**config.mk**
```make
export PLATFORM = asap7
export DESIGN_NAME = pipeline_ctrl
export DESIGN_NICKNAME = d
export VERILOG_FILES = /design/src/rtl/pipeline_ctrl.sv
export SDC_FILE = /design/constraint.sdc
export NUM_CORES = 1
export LEC_CHECK = 0
export BUFFER_PORTS_ARGS = -buffer_cell BUFx3_ASAP7_75t_R
export CORE_MARGIN = 1
export CORE_UTILIZATION = 50
export CORNER = BC
export CTS_BUF_LIST = BUFx4_ASAP7_75t_R BUFx8_ASAP7_75t_R
export CTS_CLUSTER_DIAMETER = 5
export DETAILED_ROUTE_END_ITERATION = 12
export PLACE_DENSITY_LB_ADDON = 0.1
export SLEW_MARGIN = 20
export SYNTH_ARGS = -nofsm -noshare
export SYNTH_HDL_FRONTEND = slang
export SYNTH_SLANG_ARGS = --single-unit
```
**constraint.sdc**
```tcl
# times in ps, capacitances in fF
create_clock -name clk -period 243 [get_ports clk]
set_input_delay 12.15 -clock clk [delete_from_list [all_inputs] [get_ports clk]]
set_output_delay 12.15 -clock clk [all_outputs]
set_load 1 [all_outputs]
```
**src/rtl/pipeline_ctrl.sv**
```systemverilog
// Pipeline sequencer: decides per-cycle load enables and merge selects for the
// four inter-stage buffers and the PC. It also tracks memory responses that
// arrive during a multi-cycle freeze, and keeps saturating stall/flush counters.

package buffer_load_mux;
    typedef enum logic [2:0] {
        use_old,
        load_invalid,
        load_ifid,
        load_idex,
        load_exmem,
        load_memwb
    } buffer_sel_t;
endpackage

module pipeline_ctrl
    import buffer_load_mux::*;
#(
    parameter int unsigned CNT_W = 32
) (
    input  logic             clk,
    input  logic             rst,
    input  logic             imem_resp,
    input  logic             dmem_resp,
    input  logic             exmem_mem_req,
    input  logic             idex_valid,
    input  logic             idex_is_load,
    input  logic [4:0]       idex_rd,
    input  logic             ifid_valid,
    input  logic [4:0]       ifid_rs1,
    input  logic [4:0]       ifid_rs2,
    input  logic             ifid_uses_rs1,
    input  logic             ifid_uses_rs2,
    input  logic             ex_mispredict,
    output logic             imem_read,
    output logic             dmem_req,
    output logic             pc_load,
    output logic             ifid_load,
    output logic             idex_load,
    output logic             exmem_load,
    output logic             memwb_load,
    output buffer_sel_t      ifid_sel,
    output buffer_sel_t      idex_sel,
    output buffer_sel_t      exmem_sel,
    output buffer_sel_t      memwb_sel,
    output logic [CNT_W-1:0] stall_count,
    output logic [CNT_W-1:0] flush_count
);

    logic imem_done;
    logic dmem_done;
    logic i_ok;
    logic d_ok;
    logic advance;
    logic load_use;
    logic do_flush;
    logic do_bubble;

    // Request gating and the global advance decision
    always_comb begin
        imem_read = !rst && !imem_done;
        dmem_req  = !rst && exmem_mem_req && !dmem_done;
        i_ok      = imem_done || imem_resp;
        d_ok      = !exmem_mem_req || dmem_done || dmem_resp;
        advance   = i_ok && d_ok;
        load_use  = idex_valid && idex_is_load && (idex_rd != 5'd0) && ifid_valid &&
                    ((ifid_uses_rs1 && (ifid_rs1 == idex_rd)) ||
                     (ifid_uses_rs2 && (ifid_rs2 == idex_rd)));
        do_flush  = !rst && advance && ex_mispredict;
        do_bubble = !rst && advance && !ex_mispredict && load_use;
    end

    // Per-buffer load/select decision; reset and freeze share the hold default
    always_comb begin
        pc_load    = 1'b0;
        ifid_load  = 1'b0;
        idex_load  = 1'b0;
        exmem_load = 1'b0;
        memwb_load = 1'b0;
        ifid_sel   = use_old;
        idex_sel   = use_old;
        exmem_sel  = use_old;
        memwb_sel  = use_old;
        if (!rst && advance) begin
            exmem_load = 1'b1;
            memwb_load = 1'b1;
            exmem_sel  = load_exmem;
            memwb_sel  = load_memwb;
            idex_load  = 1'b1;
            if (ex_mispredict) begin
                pc_load   = 1'b1;
                ifid_load = 1'b1;
                ifid_sel  = load_invalid;
                idex_sel  = load_invalid;
            end else if (load_use) begin
                idex_sel  = load_invalid;
            end else begin
                pc_load   = 1'b1;
                ifid_load = 1'b1;
                ifid_sel  = load_ifid;
                idex_sel  = load_idex;
            end
        end
    end

    // Remember which memory side already answered while frozen
    always_ff @(posedge clk) begin
        if (rst) begin
            imem_done <= 1'b0;
            dmem_done <= 1'b0;
        end else if (advance) begin
            imem_done <= 1'b0;
            dmem_done <= 1'b0;
        end else begin
            if (imem_resp) imem_done <= 1'b1;
            if (dmem_resp) dmem_done <= 1'b1;
        end
    end

    // Saturating performance counters
    always_ff @(posedge clk) begin
        if (rst) begin
            stall_count <= '0;
            flush_count <= '0;
        end else begin
            if ((!advance || do_bubble) && (stall_count != '1))
                stall_count <= stall_count + CNT_W'(1);
            if (do_flush && (flush_count != '1))
                flush_count <= flush_count + CNT_W'(1);
        end
    end

endmodule

```
; ---- Yosys cells after proc, flatten, opt, wreduce, memory -nomap -nowiden
; Index checks and enable logic that the tools add are counted.
[op_classes]
add_sub_neg = 2
eq_ne = 4
n_mux = 12
reduce_logical = 29
[ops]
columns = operator, count
row1 = $add 32x1->32 const B, 2
row2 = $ne 32x32->1 const B, 2
row3 = $logic_and 1x1->1, 16
row4 = $mux 2, 6
row5 = $eq 5x5->1, 2
row6 = $logic_not 1->1, 6
row7 = $mux 3, 2
row8 = $logic_or 1x1->1, 5
row9 = $reduce_bool 5->1, 1
row10 = $mux 1, 4
row11 = $reduce_or 2->1, 1
[word_totals]
reg_bits = 66
input_bits = 26
output_inout_bits = 83

; ---- Depth between registers and ports, before layout
[depth]
ltp_word = 9
ltp_mapped = 9
depth_no_buf = 7

; ---- Worst setup path before layout
; OpenSTA, ideal clock, no wires.
[synth_path]
kind = reg2reg
from = reg stall_count[7]
to = reg stall_count[26]
setup_ps = 15.2
t_arrival_ps = 239.3
slack_ps = -11.5
stages_incl_launch_ff = 10
path_buffers = 2
period_less_slack_ps = 254.5
cell_sequence = DFFHQNx1 -> OR4x1 -> OR4x1 -> OR3x2 -> OR2x2 -> OA21x2 -> BUFx6f -> BUFx12f -> NAND3x1 -> AND3x2
[synth_via]
elab_chain_cells = 2
word_cells_on_any_way = 3
cone_classes = add/sub (1) / eq/ne (1) / reduce/logical (1)
[synth_rtl]
columns = element, line
row1 = "start, declared", 46  ; output logic [CNT_W-1:0] stall_count,
row2 = "start signal, assigned", 127  ; stall_count <= stall_count + CNT_W'(1);
row3 = branches (longest 2 deep; another with $add 32x1->32), n/a
; Several ways; the timed one is not identified.
; A chain may end at the register's enable or synchronous reset.

; ---- Final worst setup path
[layout_path]
from = reg flush_count[7]
to = reg flush_count[20]
[layout_via]
elab_chain_cells = 2
word_cells_on_any_way = 3
cone_classes = add/sub (1) / eq/ne (1) / reduce/logical (1)
[layout_rtl]
columns = element, line
row1 = "start, declared", 47  ; output logic [CNT_W-1:0] flush_count
row2 = "start signal, assigned", 129  ; flush_count <= flush_count + CNT_W'(1);
row3 = branches (longest 2 deep; another with $add 32x1->32), n/a
; Several ways; the timed one is not identified.

==> flow_summary.json <==
{
  "finalSetupViolCount": 0,
  "grt_max_degree": 31,
  "rsz0062_at_grt": "false",
  "utilization_pct": 67.58,
  "critPathMaxFanout": 7,
  "synthCells": 438,
  "synth.avg_cell_area_um2": 0.1208,
  "timing.fmax_mhz": 4229,
  "slew_headroom_pct": 80.39,
  "clk_pin_slew_worst_paths_ps": 17,
  "ctsLongestPathBuffers": 2,
  "start_util_pct": 51.64,
  "rr_worst_depth": 7,
  "p_leak_nw": 50.36,
  "synth_compound_area_share_pct": 14.10,
  "power_density_nw_per_um2": 11480,
  "cp_cell_sequence": "OR5x1 -> OR4x1 -> OR3x1 -> AO211x2 -> OR3x1 -> XNOR2x2 -> AND2x2",
  "htree_levels": 3,
  "port_buffers": 103,
  "drtIter0Drc": 98,
  "max_stage_delay_ps": 39,
  "worst_slack_ps": 6.515,
  "rrSetupSlack_ps": 7,
  "slowest_stage": "DFFHQNx1",
  "cts_buffers": 9,
  "cp.required_ps": 281,
  "seqCellArea_um2": 19.25,
  "wirelength_um": 1126,
  "syn_to_final_growth_pct": 30.88,
  "cts.sinks": 66,
  "grt-ovfl-total": 0,
  "min_to": "dmem_done$_SDFFE_PP0P_",
  "holdBufCountCts": 7,
  "min_from": "dmem_resp",
  "post_cts_resize_count": 0,
  "final_cell_mix": "164 x BUFx3, 76 x INVx1, 66 x DFFHQNx1, 38 x AND3x1, 33 x OR3x1",
  "crit_start": "flush_count[7]$_SDFFE_PP0P_",
  "yosysTopAreaCell": "DFFHQNx1",
  "fin_nets": 620,
  "period_minus_slack_ps": 236.5,
  "cp_num_buf_inv": 0,
  "hpwlAfterDp_um": 890.4,
  "synth-seq-area-share_pct": 36.36,
  "place_congestion": 0.5334,
  "layout_commonest_cell": "BUFx3",
  "vias_per_cell": 6.438,
  "die_w_um": 12.29,
  "grt_usage_pct": 9.307,
  "drtAntennaViolNets": 0,
  "path_class": "flip-flop to flip-flop",
  "yosys.area_share.simple_pct": 32.42,
  "synth_top_area_share_pct": 36.36,
  "path_delay_family": "simple AND/OR/NAND/NOR gates",
  "core_um2": 102.5,
  "routedWlPerCell_um": 1.673,
  "synth_comb_area_leader": "simple AND/OR/NAND/NOR gates",
  "cts_tree": "done",
  "synth-xor-area-share_pct": 5.758,
  "root_buffer": "BUFx4",
  "skew_ps": 3.089,
  "worst_pin_slew_ps": 62.75,
  "grt_pass1_vias": 4250,
  "via_count": 4333,
  "remaining_drc_errors": 0,
  "worst_setup_path_end_kind": "flip-flop",
  "ir_worst_vdd_mv": 4.305,
  "synthAdderAreaFrac_pct": 0,
  "row_count": 37,
  "drtPass1Iterations": 4,
  "p_total_w": 0.0007950,
  "status": "finished, final reports clean",
  "timing.rr.end": "flush_count[20]$_SDFFE_PP0P_",
  "io_pins": 109,
  "final_hold_viol_count": 0,
  "crit_path_frequent_cell": "OR3x1",
  "r2r_start": "flush_count[7]$_SDFFE_PP0P_",
  "multi_input_area_um2": 27.69,
  "drive_gt1_share_pct": 42.40,
  "die_h_um": 12.29,
  "ys_warn_count": 1,
  "clock_latency_ps": 47,
  "netlist_top_cells_area": "DFFHQNx1 36%, AND3x1 6.3%, INVx1 6.3%",
  "synth-seq-cells": 66,
  "placed_cells": 650,
  "holdWs_ps": 4.166,
  "synth_cell_type_count": 32,
  "synth_area_um2": 52.93,
  "hp-class": "input port to flip-flop",
  "whs_path_depth": 4,
  "place_ws_ps": 6.317,
  "arrival_ps": 275,
  "drv_cap": 0,
  "grt_pass1_wl_um": 1859,
  "critPathLaunchType": "flip-flop",
  "period_share_pct": 97.32,
  "n_antenna_cell": 0,
  "instances_no_fill": 673,
  "fillCellCount": 580,
  "maxSlewViolCount": 0,
  "die_area_um2": 151.0,
  "cts_setup_buffers": 0
}
## cell usage after synthesis, drive strengths merged
| cell type | count |
|---|---|
| INV | 76 |
| DFFHQN | 66 |
| AND3 | 41 |
| OR3 | 35 |
| BUF | 32 |
| OR4 | 26 |
| NAND2 | 25 |
| XNOR2 | 19 |
| OAI21 | 17 |
| NOR2 | 15 |
| AO21 | 13 |
| AND2 | 12 |
| OR2 | 10 |
| AOI21 | 9 |
| OR5 | 9 |
| OA211 | 7 |
| OA21 | 6 |
| AO31 | 5 |
| AND4 | 4 |
| NOR3 | 4 |
| AND5 | 1 |
| AO211 | 1 |
| AO221 | 1 |
| AO32 | 1 |
| AOI221 | 1 |
| NAND3 | 1 |
| TIELO | 1 |
## worst min-delay path, delay by kind of cell
family                 cells  cell delay (ps)
buffers and inverters      3               34
AOI/OAI and AO/OA          1               16
## flip-flops by register name, summed over array words and instances, names as in the netlist
| name | flops |
|---|---|
| flush_count | 32 |
| stall_count | 32 |
| dmem_done | 1 |
| imem_done | 1 |
## power by group
group	leakage (nW)	switching, W	internal, W
combinational	38.4	0.0000492	0.0000558
clock	1.08	0.000155	0.000118
sequential	10.9	0.00000318	0.000413
total	50.4	0.000208	0.000587
## how the worst max path moves through the flow
| stage | endpoint | slack [ps] | cells after the start |
|---|---|---|---|
| 2_1_floorplan | stall_count[26]$_SDFFE_PP0P_ | -11 | 9 |
| 3_3_place_gp | flush_count[20]$_SDFFE_PP0P_ | 9 | 7 |
| 3_5_place_dp | flush_count[2]$_SDFFE_PP0P_ | 6 | 9 |
| 4_1_cts | flush_count[20]$_SDFFE_PP0P_ | 9 | 7 |
| 5_1_grt | flush_count[20]$_SDFFE_PP0P_ | 0.7 | 7 |
| 6_report | flush_count[20]$_SDFFE_PP0P_ | 7 | 7 |
## layer usage
metal | GRT usage (%) | vias up | routed length, um
M1 | - | 1766 | -
M2 | 19.94 | 2252 | 424
M3 | 18.36 | 255 | 532
M4 | 4.068 | 60 | 124
M5 | 3.244 | 0 | 44
M6 | 0 | 0 | 0
M7 | 0 | - | 0
## cells by family after synthesis
group	after synthesis
XOR/XNOR	19
buffers and inverters	108
other	1
AND/OR/NAND/NOR	183
flip-flops	66
AO/OA/AOI/OAI	61
## metrics by stage
| stage | TNS (ps) | area, um^2 |
|---|---|---|
| floorplan | -71.05 | 53.16 |
| global placement | 0 | 67.27 |
| detailed placement | 0 | 67.27 |
| CTS | 0 | 69.27 |
| global route | 0 | 69.27 |
| finish | 0 | 69.27 |
## cell type report
type | instances | area share (%)
tap | 74 | 3.115
sequential | 66 | 27.78
tie | 5 | 0.3157
multi-input combinational | 263 | 39.97
clock inverter | 5 | 0.5262
timing repair buffer | 173 | 21.87
inverter | 76 | 4.799
clock buffer | 11 | 1.621
(Power assumes the default switching activity.)
